**config.mk**
```make
export PLATFORM = ihp-sg13g2
export DESIGN_NAME = projectile_pool
export DESIGN_NICKNAME = d
export VERILOG_FILES = /design/src/rtl/projectile_pool.sv
export SDC_FILE = /design/constraint.sdc
export NUM_CORES = 1
export LEC_CHECK = 0
export ABC_CLOCK_PERIOD_IN_PS = 2450
export BUFFER_PORTS_ARGS = -buffer_cell sg13g2_buf_2
export CAP_MARGIN = 15
export CORE_MARGIN = 20
export CORE_UTILIZATION = 32
export CTS_BUF_LIST = sg13g2_buf_4
export DETAILED_ROUTE_END_ITERATION = 10
export PLACE_DENSITY = 0.54
export SKIP_LAST_GASP = 1
export SLEW_MARGIN = 20
export SYNTH_ARGS = -nofsm -noshare
export SYNTH_HDL_FRONTEND = slang
export SYNTH_SLANG_ARGS = --single-unit
export TNS_END_PERCENT = 20
```
**constraint.sdc**
```tcl
create_clock -name frame_clk -period 2.45 [get_ports frame_clk]
set_input_delay 0 -clock frame_clk [delete_from_list [all_inputs] [get_ports frame_clk]]
set_output_delay 0 -clock frame_clk [all_outputs]
set_load 0.05 [all_outputs]
```
**src/rtl/projectile_pool.sv**
```systemverilog
// rtl/projectile_pool.sv - fixed-size pool of vertically travelling projectiles with edge-triggered firing
module projectile_pool #(
    parameter int NP       = 4,
    parameter int SPEED    = 4,
    parameter int COOLDOWN = 3,
    parameter int DIR      = 0,
    parameter int PROJ_W   = 2,
    parameter int PROJ_H   = 8,
    parameter int Y_MIN    = 0,
    parameter int Y_MAX    = 479
) (
    input  logic                      frame_clk,
    input  logic                      Reset,
    input  logic                      FireReq,
    input  logic [9:0]                OriginX,
    input  logic [9:0]                OriginY,
    input  logic [9:0]                DrawX,
    input  logic [9:0]                DrawY,
    input  logic [NP-1:0]             ProjColl,
    output logic [NP-1:0]             ProjOn,
    output logic [9:0]                ProjDistX,
    output logic [9:0]                ProjDistY,
    output logic [NP-1:0]             ActiveMask,
    output logic [$clog2(NP+1)-1:0]   ActiveCount,
    output logic                      FireAck
);

    localparam int IW = (NP > 1) ? $clog2(NP) : 1;
    localparam int CW = $clog2(NP + 1);
    localparam logic [10:0] LO_LIM = 11'(Y_MIN + SPEED);
    localparam logic [10:0] HI_LIM = 11'(Y_MAX);
    localparam logic [10:0] SPD11  = 11'(SPEED);
    localparam logic [10:0] W11    = 11'(PROJ_W);
    localparam logic [10:0] H11    = 11'(PROJ_H);

    logic [NP-1:0]       active_q, active_d;
    logic [NP-1:0][9:0]  x_q, x_d;
    logic [NP-1:0][9:0]  y_q, y_d;
    logic [5:0]          cool_q, cool_d;
    logic                fire_prev_q, fire_prev_d;
    logic                armed_q, armed_d;
    logic                fire_ack_q, fire_ack_d;

    logic                any_idle;
    logic [IW-1:0]       alloc_idx;
    logic                fire_event;
    logic                accept;

    always_ff @(posedge frame_clk) begin
        if (Reset) begin
            active_q    <= '0;
            x_q         <= '0;
            y_q         <= '0;
            cool_q      <= '0;
            fire_prev_q <= 1'b0;
            armed_q     <= 1'b0;
            fire_ack_q  <= 1'b0;
        end else begin
            active_q    <= active_d;
            x_q         <= x_d;
            y_q         <= y_d;
            cool_q      <= cool_d;
            fire_prev_q <= fire_prev_d;
            armed_q     <= armed_d;
            fire_ack_q  <= fire_ack_d;
        end
    end

    // Allocation looks only at registered state, so slots freed this cycle stay unavailable.
    always_comb begin
        any_idle  = 1'b0;
        alloc_idx = '0;
        for (int i = 0; i < NP; i++) begin
            if (!active_q[i] && !any_idle) begin
                any_idle  = 1'b1;
                alloc_idx = IW'(i);
            end
        end
    end

    // A button held across reset must be released once before it can fire.
    always_comb begin
        fire_prev_d = FireReq;
        armed_d     = armed_q | ~FireReq;
        fire_event  = FireReq & ~fire_prev_q & armed_q;
        accept      = fire_event && (cool_q == 6'd0) && any_idle;
        fire_ack_d  = accept;
        if (accept) begin
            cool_d = 6'(COOLDOWN);
        end else if (cool_q != 6'd0) begin
            cool_d = cool_q - 6'd1;
        end else begin
            cool_d = 6'd0;
        end
    end

    always_comb begin
        active_d = active_q;
        x_d      = x_q;
        y_d      = y_q;
        for (int i = 0; i < NP; i++) begin
            if (active_q[i]) begin
                if (ProjColl[i]) begin
                    active_d[i] = 1'b0;
                end else if (DIR == 0) begin
                    if ({1'b0, y_q[i]} < LO_LIM) begin
                        active_d[i] = 1'b0;
                    end else begin
                        y_d[i] = y_q[i] - 10'(SPEED);
                    end
                end else begin
                    if (({1'b0, y_q[i]} + SPD11) > HI_LIM) begin
                        active_d[i] = 1'b0;
                    end else begin
                        y_d[i] = y_q[i] + 10'(SPEED);
                    end
                end
            end else if (accept && (alloc_idx == IW'(i))) begin
                active_d[i] = 1'b1;
                x_d[i]      = OriginX;
                y_d[i]      = OriginY;
            end
        end
    end

    // Box tests are done in 11 bits so a box near the right/bottom edge cannot wrap.
    always_comb begin
        for (int i = 0; i < NP; i++) begin
            ProjOn[i] = active_q[i]
                      && (DrawX >= x_q[i]) && ({1'b0, DrawX} < ({1'b0, x_q[i]} + W11))
                      && (DrawY >= y_q[i]) && ({1'b0, DrawY} < ({1'b0, y_q[i]} + H11));
        end
    end

    always_comb begin
        logic found;
        found     = 1'b0;
        ProjDistX = 10'd0;
        ProjDistY = 10'd0;
        for (int i = 0; i < NP; i++) begin
            if (ProjOn[i] && !found) begin
                found     = 1'b1;
                ProjDistX = DrawX - x_q[i];
                ProjDistY = DrawY - y_q[i];
            end
        end
    end

    always_comb begin
        ActiveCount = '0;
        for (int i = 0; i < NP; i++) begin
            ActiveCount = ActiveCount + CW'(active_q[i]);
        end
    end

    assign ActiveMask = active_q;
    assign FireAck    = fire_ack_q;

endmodule

```
==> impl_metrics.env, run 1 <==
export IMPL_taps=0
export IMPL_synth_seq_cells=93
export IMPL_clk_pin_slew_worst_paths_ns=0.05
export IMPL_use_metal2_pct=18.4
export IMPL_worstMarginPinSlew_ns=0.386
export IMPL_core_region_area_sq_um=49000
export IMPL_busiest_layer="Metal2"
export IMPL_criticalPathCategory="register to output pin"
export IMPL_die_height_microns=264
export IMPL_irDropWorstVdd_uv=3640
export IMPL_power_density_nw_per_um2=189
export IMPL_cts_tree="built"
export IMPL_area_growth_pct=10.4
export IMPL_r2r_start="cool_q[2]"
export IMPL_netlist_instances=1330
export IMPL_drtIter0Drc=589
export IMPL_rsz0062_at_grt="yes"
export IMPL_grt_max_degree=17
export IMPL_synth_area_leaders="dfrbpq_1 (28%), a21oi_1 (7.2%), nand2_1 (7.0%)"
export IMPL_clockBufferDepth=2
export IMPL_syn_area_sq_um=16100
export IMPL_timing_final_crit_share_pct=94.7
export IMPL_crit_start="x_q[1]"
export IMPL_grt_pass1_wl_mm=61.3
export IMPL_cts_buffers=17
export IMPL_antennaDiodeCount=0
export IMPL_vias_per_cell=6.12
export IMPL_antenna_left=0
export IMPL_finClkSkew_ns=0.0131
export IMPL_nNetsFinal=1562
export IMPL_antenna_found_initial=0
export IMPL_start_kind="register"
export IMPL_crit_fanout=8
export IMPL_drv_cap=0
export IMPL_place_congestion=0.480
export IMPL_slew_headroom_pct=84.6
export IMPL_drive_gt1_share_pct=8.58
export IMPL_metal3_usage_pct=12.6
export IMPL_worstReg2RegEnd="y_q[32]"
export IMPL_cts_root_buf="buf_4"
export IMPL_synth_top_area_cell="dfrbpq_1"
export IMPL_violations="max-fanout violations"
export IMPL_min_period_ns=2.32
export IMPL_grt_overflow=0
export IMPL_fp_dieArea_sq_um=69700
export IMPL_setup_ws_ns=0.131
export IMPL_rrSetupSlack_ns=0.29
export IMPL_yosysTopAreaCellShare_pct=28.4
export IMPL_floorplan_initialDensity_pct=32.7
export IMPL_first_global_vias=8973
export IMPL_worstHoldStart="ProjColl[0]"
export IMPL_clock_sinks=93
export IMPL_first_pass_iters=4
export IMPL_via_count=9275
export IMPL_outcome="complete, but fails checks"
export IMPL_grt_usage_pct=7.61
export IMPL_drv_slew=0
export IMPL_finalWirelength_mm=40.6
export IMPL_hold_slack_ns=0.0493
export IMPL_power_leakage_nw=1990
export IMPL_synth_seq_area_share_pct=28.4
export IMPL_setup_viol=0
export IMPL_yosys_warnings=1
export IMPL_pre_cts_ws_ns=0.259
export IMPL_clock_fmax_ghz=0.431
export IMPL_cp_endpoint="ProjDistY[0]"
export IMPL_synth_area_per_cell_sq_um=12.1
export IMPL_critPathRequiredTime_ns=2.45
export IMPL_crit_arrival_ns=2.32
export IMPL_synth_ff_type="dfrbpq_1"
export IMPL_placementRows=58
export IMPL_route_detailed_drc=0
export IMPL_fill_cells=3365
export IMPL_min_path_type="input pin to register"
export IMPL_yosysUniqueCellTypes=36
export IMPL_cts_htree_levels=4
export IMPL_routedWlPerCell_microns=26.8
export IMPL_clock_latency_ns=0.31
export IMPL_end_kind="output pin"
export IMPL_reg2regPathDepth=10
export IMPL_grt_use_metal4_pct=0.0811
export IMPL_hold_viol_final=0
export IMPL_io_pins=79
export IMPL_hold_depth=4
export IMPL_die_x_microns=264
export IMPL_fanout_violations=1
export IMPL_io_buffers=62
export IMPL_dp_hpwl_mm=33.0
export IMPL_final_setup_tns_ns=0
## flip-flops by register name (all words and copies together) (netlist names)
signal,flops
ActiveMask,4
FireAck,1
armed_q,1
cool_q,6
fire_prev_q,1
x_q,40
y_q,40
## power by group
part / switching, W / internal (W)
combinational: 0.000338 / 0.000218
clock: 0.000371 / 0.000258
sequential: 0.0000401 / 0.00212
total: 0.000749 / 0.00260
## per-stage QoR
step	util (%)	cell area, sq um	instances	power [W]
floorplan	-	16800	1437	0.00258
global placement	34.1	16700	1444	0.00271
detailed placement	34.1	16700	1444	0.00272
CTS	35.4	17400	1487	0.00336
global route	36.1	17700	1516	0.00349
finish	36.1	17700	1516	0.00335
## Yosys cell counts (8+ instances only)
cell,n
xnor2_1,17
a21oi_1,127
nand4_1,22
a22oi_1,49
nor2b_1,66
or2_1,19
or3_1,9
and2_1,15
o21ai_1,113
nand3b_1,12
buf_4,8
nor3_1,35
nor4_1,12
nand2_1,154
a221oi_1,45
buf_2,48
a21o_1,26
inv_1,66
and3_1,9
nand3_1,35
nor2_1,119
buf_1,92
dfrbpq_1,93
mux2_1,25
nand2b_1,83
## worst min path at each step
stage,to
2_1_floorplan,armed_q
3_3_place_gp,fire_prev_q
3_5_place_dp,fire_prev_q
4_1_cts,ActiveMask[3]
5_1_grt,ActiveMask[0]
6_report,ActiveMask[0]
## layout by cell type, fill, tap and decap left out, types with 35 or more instances in the layout
cell type  netlist  final
buf_1           92    113
a21oi_1        127    126
nor2b_1         66     65
buf_2           48     75
nand3_1         35     35
dfrbpq_1        93     82
nand2_1        154    154
a221oi_1        45     45
a22oi_1         49     49
o21ai_1        113    113
tiehi            1     93
nor2_1         119    119
inv_1           66     69
nor3_1          35     35
nand2b_1        83     82
## critical path: stages (launching register included)
cell	delay (ns)
dfrbpq_2	0.23
and3_2	0.19
buf_2	0.11
a21oi_1	0.08
and3_1	0.10
a221oi_1	0.09
nand4_1	0.14
o21ai_1	0.19
buf_1	0.11
and2_2	0.11
buf_8	0.08
mux2_1	0.11
a22oi_1	0.07
nand3b_1	0.24
buf_8	0.16
## timing repair
action | 4_1_cts | 5_1_grt
resized for setup | 3 | 34
hold buffers | 18 | 1
hold endpoints to repair | 62 | 1
setup endpoints to repair | 3 | 4
setup buffers | 5 | 28
pin swaps | 5 | 23
## cell type report
class                   instances  area, sq um  area share [%]
multi-input cells            1013         9780            55.2
flip-flops and latches         93         4580            25.8
repair buffers                214         1940            10.9
tie cells                     109          791            4.46
inverters                      67          367            2.07
clock buffers                  17          247            1.39
clock inverters                 3         16.3          0.0922
## logic make-up after synthesis
family | Yosys count | share of synthesized area, %
compound gates | 361 | 23.1
xor+xnor | 24 | 2.17
buf+inv | 222 | 10.9
flops | 93 | 28.4
mux | 25 | 2.83
other cells | 2 | 0.0904
simple gates | 603 | 32.5
## metal layers
| metal | share of wire, % | wire length [microns] | up-vias |
|---|---|---|---|
| Metal1 | - | - | 4871 |
| Metal2 | 51 | 20900 | 4219 |
| Metal3 | 46 | 18700 | 185 |
| Metal4 | 2.5 | 1030 | 0 |
| Metal5 | 0 | 0 | - |
Note: power is estimated with default switching activity, not from simulation.
==> run 2: changes to the inputs <==
--- a/config.mk
+++ b/config.mk
@@ -5,6 +5,7 @@
 export SDC_FILE = /design/constraint.sdc
 export NUM_CORES = 1
 export LEC_CHECK = 0
+export ABC_AREA = 1
 export ABC_CLOCK_PERIOD_IN_PS = 2450
 export BUFFER_PORTS_ARGS = -buffer_cell sg13g2_buf_2
 export CAP_MARGIN = 15
==> run 2 against run 1 <==
The run still ends with max-fanout violations unresolved. Sequential share of layout area up 2.7 points. Critical path depth up 1. Sequential power up 2%. Area after synthesis down 11%. Hold slack worse by 0.012 ns. Clock power up 0.8%. Total power up 1.3%. Core utilization up 0.36 points. First-iteration DRC count down 47%. Final area down 10%. Synthesized cell count down 6.9%. Non-clock buffer count down 65. Largest cell class unchanged.
==> impl_metrics.env, run 2 <==
export IMPL_p_clk_share_pct=18.7
export IMPL_power_density_nw_per_um2=213
export IMPL_vias_per_cell=5.55
export IMPL_core_region_area_sq_um=43700
export IMPL_finalWirelength_mm=32.4
export IMPL_wl_metal2_mm=16.0
export IMPL_power_internal_w=0.00261
export IMPL_timing_final_crit_share_pct=89.9
export IMPL_grt_overflow=0
export IMPL_power_frac_comb_pct=16.1
export IMPL_area_growth_pct=12.2
export IMPL_place_area_sq_um=15200
export IMPL_drv_slew=0
export IMPL_cts_root_buf="buf_4"
export IMPL_clk_pin_slew_worst_paths_ns=0.05
export IMPL_drtIter0Drc=315
export IMPL_synth_most_common_cell="nand2_1"
export IMPL_clock_sinks=93
export IMPL_fanout_violations=1
export IMPL_yosysTopAreaCellShare_pct=32.0
export IMPL_die_height_microns=251
export IMPL_ff_latch_area_sq_um=4560
export IMPL_outcome="complete, but fails checks"
export IMPL_synth_area_leaders="dfrbpq_1 (32%), nand2_1 (14%), o21ai_1 (8.5%)"
export IMPL_syn_area_sq_um=14200
export IMPL_worstMarginPinSlew_ns=0.327
export IMPL_final_core_util_pct=36.5
export IMPL_cts_tree="built"
export IMPL_routed_top_layer="Metal4"
export IMPL_clock_fmax_ghz=0.454
export IMPL_swShare_pct=23.1
export IMPL_yosys_warnings=1
export IMPL_r2r_start="cool_q[1]"
export IMPL_synth_top_area_cell="dfrbpq_1"
export IMPL_cts_htree_levels=4
export IMPL_synth_seq_cells=93
export IMPL_hold_slack_ns=0.0371
export IMPL_first_pass_iters=5
export IMPL_crit_start="x_q[31]"
export IMPL_clock_latency_ns=0.31
export IMPL_antenna_left=0
export IMPL_path_buf_inv=1
export IMPL_reg2regPathDepth=14
export IMPL_violations="max-fanout violations"
export IMPL_synth_seq_area_share_pct=32.0
export IMPL_path_common_cell="nand2_1"
export IMPL_finClkSkew_ns=0.0116
export IMPL_end_kind="output pin"
export IMPL_setup_viol=0
export IMPL_io_pins=79
export IMPL_min_path_type="input pin to register"
export IMPL_drive_gt1_share_pct=9.42
export IMPL_floorplan_initialDensity_pct=32.5
export IMPL_cp_endpoint="ProjDistX[0]"
export IMPL_synth_ff_type="dfrbpq_1"
export IMPL_crit_fanout=7
export IMPL_cts_resized=0
export IMPL_rrSetupSlack_ns=0.52
export IMPL_hold_viol_final=0
export IMPL_route_detailed_drc=0
export IMPL_fp_dieArea_sq_um=62900
export IMPL_rsz0062_at_grt="yes"
export IMPL_final_cell_mix="nand2_1 (273), inv_1 (144), nor2_1 (135)"
export IMPL_grt_usage_pct=6.89
export IMPL_crit_arrival_ns=2.20
export IMPL_clockBufferDepth=2
export IMPL_die_x_microns=251
export IMPL_nNetsFinal=1479
export IMPL_cts_buffers=17
export IMPL_wl_metal3_mm=15.8
export IMPL_final_setup_tns_ns=0
export IMPL_slew_headroom_pct=86.9
export IMPL_cp_top_family="simple AND/OR/NAND/NOR gates"
export IMPL_critPathRequiredTime_ns=2.45
export IMPL_fin_area_sq_um=15900
export IMPL_path_cells="nand3_1, nor2_2, nand4_1, nor2b_1, nor3_2, nand2_1, nand2_1, nand3_1, nor2b_2, nand2_2, nor2b_2, and2_1, nand2_1, nand2_1, buf_2"
export IMPL_place_congestion=0.494
export IMPL_criticalPathCategory="register to output pin"
export IMPL_path_depth=15
export IMPL_irDropWorstVdd_uv=5610
export IMPL_antenna_found_initial=0
export IMPL_grt_pass1_wl_mm=50.3
export IMPL_synth_area_per_cell_sq_um=11.5
export IMPL_dp_hpwl_mm=26.9
export IMPL_synth_common_cells="nand2_1 (273), inv_1 (141), nor2_1 (135)"
export IMPL_yosysUniqueCellTypes=33
export IMPL_taps=0
export IMPL_multi_input_area_sq_um=8050
export IMPL_slowest_stage="dfrbpq_1"
export IMPL_start_kind="register"
export IMPL_seq_power_share_pct=65.2
export IMPL_fill_cells=3003
export IMPL_placementRows=55
export IMPL_first_global_vias=8025
export IMPL_netlist_instances=1238
export IMPL_drv_cap=0
export IMPL_via_count=7951
export IMPL_reg_largest_list="x_q (40), y_q (40), cool_q (6)"
export IMPL_routedWlPerCell_microns=22.6
export IMPL_max_stage_delay_ns=0.28
export IMPL_antennaDiodeCount=0
export IMPL_switching_power_w=0.000784
export IMPL_placed_cells_incl_taps=1383
export IMPL_layoutNonFillerInstCount=1433
export IMPL_final_common_cell="nand2_1"
export IMPL_dr_wl_metal4_microns=566
export IMPL_power_leakage_nw=1760
export IMPL_io_buffers=62
export IMPL_min_period_ns=2.20
export IMPL_grt_max_degree=17
export IMPL_worstReg2RegEnd="y_q[12]"
[run 2: how the worst min path moves through the flow]
stage,startpoint,endpoint,slack [ns],depth (start not counted)
4_1_cts,OriginY[9],y_q[29],0.01,5
6_report,OriginY[9],y_q[29],0.04,5
3_3_place_gp,FireReq,armed_q,0.15,2
2_1_floorplan,Reset,ActiveMask[2],0.07,1
3_5_place_dp,FireReq,armed_q,0.15,2
5_1_grt,OriginY[9],y_q[29],0.02,5
[run 2: through the flow]
stage,total power [W],worst slack [ns]
floorplan,0.00263,0.431
finish,0.00339,0.248
detailed placement,0.00277,0.527
global route,0.00357,0.000528
CTS,0.00342,0.167
global placement,0.00276,0.508
[run 2: layout make-up]
cell class,count,area share [%]
clock buffer,17,1.55
inverter,152,5.34
clock inverter,3,0.102
multi-input combinational,910,50.5
tie,109,4.96
timing repair buffer,149,9.00
sequential,93,28.6
[run 2: routing by layer]
metal / global-route usage (%) / vias up
Metal5: 0 / -
Metal3: 12.3 / 94
Metal4: 0.0558 / 0
Metal1: - / 4343
Metal2: 15.5 / 3514
[run 2: kinds of logic (layout without fill, tap and decap cells)]
kind of cell	after synthesis	count (layout)	share of synthesized area [%]
buf+inv	233	321	11.2
other cells	2	109	0.102
simple gates	534	534	29.7
flops	93	93	32.0
xor+xnor	51	51	5.21
compound gates	325	325	21.7
[run 2: worst reg2reg max path: stages (launching register included)]
cell,delay [ns]
dfrbpq_1,0.20
nor3_1,0.10
inv_1,0.07
nor2_1,0.06
inv_1,0.06
nor2_1,0.06
inv_1,0.07
nor2_1,0.07
nand2_1,0.08
inv_2,0.06
nand2_1,0.21
a22oi_1,0.35
buf_1,0.25
o21ai_1,0.09
a21oi_1,0.07
[run 2: power by group through the flow]
| stage | logic (W) | clock network, W | registers (W) |
|---|---|---|---|
| after floorplan | 0.000410 | 0 | 0.00222 |
| final | 0.000547 | 0.000636 | 0.00221 |
| after global routing | 0.000624 | 0.000726 | 0.00222 |
| after global placement | 0.000520 | 0 | 0.00224 |
| after CTS | 0.000548 | 0.000666 | 0.00221 |
| after detailed placement | 0.000522 | 0 | 0.00224 |
[run 2: timing repair]
item                                    CTS  global route
setup buffers                             0             6
endpoints found under the hold margin    78             0
hold buffers                             24             0
endpoints found under the setup margin    0             4
==> run 3: changes to the inputs <==
--- a/config.mk
+++ b/config.mk
@@ -13,6 +13,7 @@
 export CORE_UTILIZATION = 32
 export CTS_BUF_LIST = sg13g2_buf_4
 export DETAILED_ROUTE_END_ITERATION = 10
+export MAX_ROUTING_LAYER = Metal4
 export PLACE_DENSITY = 0.54
 export SKIP_LAST_GASP = 1
 export SLEW_MARGIN = 20
==> run 3 against run 2 <==
The flow still finishes with violations (max-fanout violations). Sequential cell count is the same. Clock power down 0.6%. Total power barely moved. Hold slack better by 0.0059 ns. Global-route usage rose by 2.6 points. Critical path depth rose by 2. Wire length increased by 0.25%. Sequential share of layout area about the same. Cell count unchanged. Critical path type unchanged. Core utilization about the same. Final area barely moved.
==> impl_metrics.env, run 3 (synthesis results as in run 2) <==
export IMPL_io_buffers=62
export IMPL_power_density_nw_per_um2=213
export IMPL_cts_htree_levels=4
export IMPL_path_common_cell="nor2_2"
export IMPL_seq_power_share_pct=65.2
export IMPL_area_growth_pct=12.1
export IMPL_finClkSkew_ns=0.0103
export IMPL_placementRows=55
export IMPL_io_pins=79
export IMPL_rsz0062_at_grt="yes"
export IMPL_die_height_microns=251
export IMPL_cts_root_buf="buf_4"
export IMPL_final_cell_mix="nand2_1 (273), inv_1 (144), nor2_1 (135)"
export IMPL_grt_usage_pct=9.54
export IMPL_via_count=7960
export IMPL_cts_tree="built"
export IMPL_dr_wl_metal4_microns=595
export IMPL_cts_resized=0
export IMPL_power_frac_comb_pct=16.1
export IMPL_route_detailed_drc=0
export IMPL_criticalPathCategory="register to output pin"
export IMPL_min_period_ns=2.17
export IMPL_setup_viol=0
export IMPL_slew_headroom_pct=87.1
export IMPL_place_congestion=0.611
export IMPL_max_stage_delay_ns=0.24
export IMPL_start_kind="register"
export IMPL_timing_final_crit_share_pct=88.7
export IMPL_drtIter0Drc=323
export IMPL_slowest_stage="dfrbpq_1"
export IMPL_cts_buffers=17
export IMPL_cp_endpoint="ProjDistY[1]"
export IMPL_hold_viol_final=0
export IMPL_fanout_violations=1
export IMPL_drv_slew=0
export IMPL_antenna_found_initial=0
export IMPL_grt_overflow=0
export IMPL_crit_start="x_q[21]"
export IMPL_clock_fmax_ghz=0.460
export IMPL_vias_per_cell=5.55
export IMPL_nNetsFinal=1479
export IMPL_path_cells="nand2_2, nor2_2, nand3_1, nor2_2, nand2_2, nor2_2, nor2_2, nor3_2, nand2_2, a21oi_2, nand3_1, inv_2, nand3_1, nor2_1, nor2_1, nand2_1, buf_2"
export IMPL_reg_largest_list="x_q (40), y_q (40), cool_q (6)"
export IMPL_clk_pin_slew_worst_paths_ns=0.05
export IMPL_first_global_vias=8074
export IMPL_rrSetupSlack_ns=0.54
export IMPL_antenna_left=0
export IMPL_outcome="complete, but fails checks"
export IMPL_switching_power_w=0.000782
export IMPL_end_kind="output pin"
export IMPL_p_clk_share_pct=18.6
export IMPL_swShare_pct=23.1
export IMPL_fp_dieArea_sq_um=62900
export IMPL_crit_arrival_ns=2.17
export IMPL_final_core_util_pct=36.5
export IMPL_core_region_area_sq_um=43700
export IMPL_setup_ws_ns=0.276
export IMPL_first_pass_iters=4
export IMPL_floorplan_initialDensity_pct=32.5
export IMPL_reg2regPathDepth=14
export IMPL_antennaDiodeCount=0
export IMPL_power_leakage_nw=1760
export IMPL_worstReg2RegEnd="y_q[12]"
export IMPL_clock_latency_ns=0.31
export IMPL_die_x_microns=251
export IMPL_min_path_type="input pin to register"
export IMPL_irDropWorstVdd_uv=5580
export IMPL_final_common_cell="nand2_1"
export IMPL_critPathRequiredTime_ns=2.45
export IMPL_routedWlPerCell_microns=22.6
export IMPL_grt_max_degree=17
export IMPL_worstMarginPinSlew_ns=0.323
export IMPL_power_internal_w=0.00261
export IMPL_violations="max-fanout violations"
export IMPL_grt_pass1_wl_mm=50.4
export IMPL_drv_cap=0
export IMPL_drive_gt1_share_pct=9.35
export IMPL_crit_fanout=5
export IMPL_dp_hpwl_mm=26.9
export IMPL_finalWirelength_mm=32.5
export IMPL_wl_metal2_mm=16.0
export IMPL_r2r_start="cool_q[1]"
export IMPL_clock_sinks=93
export IMPL_wl_metal3_mm=15.8
export IMPL_taps=0
export IMPL_clockBufferDepth=2
export IMPL_pre_cts_ws_ns=0.527
[run 3: metal layers]
metal / GRT usage, % / vias up / share of wire (%)
Metal5: - / - / 0
Metal4: 0.0558 / 0 / 1.8
Metal3: 12.3 / 107 / 49
Metal2: 15.5 / 3511 / 49
Metal1: - / 4342 / -
[run 3: area by class of cell]
cell class / instances / area, sq um
Inverter: 152 / 851
Clock inverter: 3 / 16.3
Multi-Input combinational cell: 910 / 8050
Timing Repair Buffer: 149 / 1430
Clock buffer: 17 / 247
Sequential cell: 93 / 4560
Tie cell: 109 / 791
Fill cell: 3004 / 27800
[run 3: timing repair]
item                                    CTS  global route
setup buffers                             0             6
endpoints found under the setup margin    0             4
endpoints found under the hold margin    78             0
hold buffers                             24             0
[run 3: critical path, delay by kind of cell, from the launching register on]
family                 cells  cell delay, ns
AND/OR/NAND/NOR           14            1.35
AO/OA/AOI/OAI              1            0.06
buffers and inverters      2            0.22
flip-flops                 1            0.24
[run 3: worst min-delay path by stage]
stage                     slack, ns            end       start  depth (start not counted)
after global placement         0.15        armed_q     FireReq                          2
final                          0.04        y_q[29]  OriginY[9]                          5
after floorplan                0.07  ActiveMask[2]       Reset                          1
after detailed placement       0.15        armed_q     FireReq                          2
after global routing           0.02        y_q[29]  OriginY[9]                          5
after CTS                      0.01        y_q[29]  OriginY[9]                          5
[run 3: through the flow]
step | instance area [sq um] | std cells | setup TNS (ns) | hold WS (ns) | total power [W]
detailed placement | 15200 | 1383 | 0 | 0.152 | 0.00277
finish | 15900 | 1433 | 0 | 0.0430 | 0.00339
CTS | 15900 | 1427 | 0 | 0.00959 | 0.00342
global placement | 15200 | 1383 | 0 | 0.147 | 0.00276
global route | 15900 | 1433 | -0.00324 | 0.0191 | 0.00357
floorplan | 15000 | 1345 | 0 | 0.0660 | 0.00263
[run 3: power by group through the flow]
stage                     clock network [W]  logic (W)  registers (W)
after floorplan                           0   0.000410        0.00222
after global placement                    0   0.000520        0.00224
after CTS                          0.000666   0.000548        0.00221
after detailed placement                  0   0.000522        0.00224
after global routing               0.000724   0.000624        0.00222
final                              0.000632   0.000547        0.00221
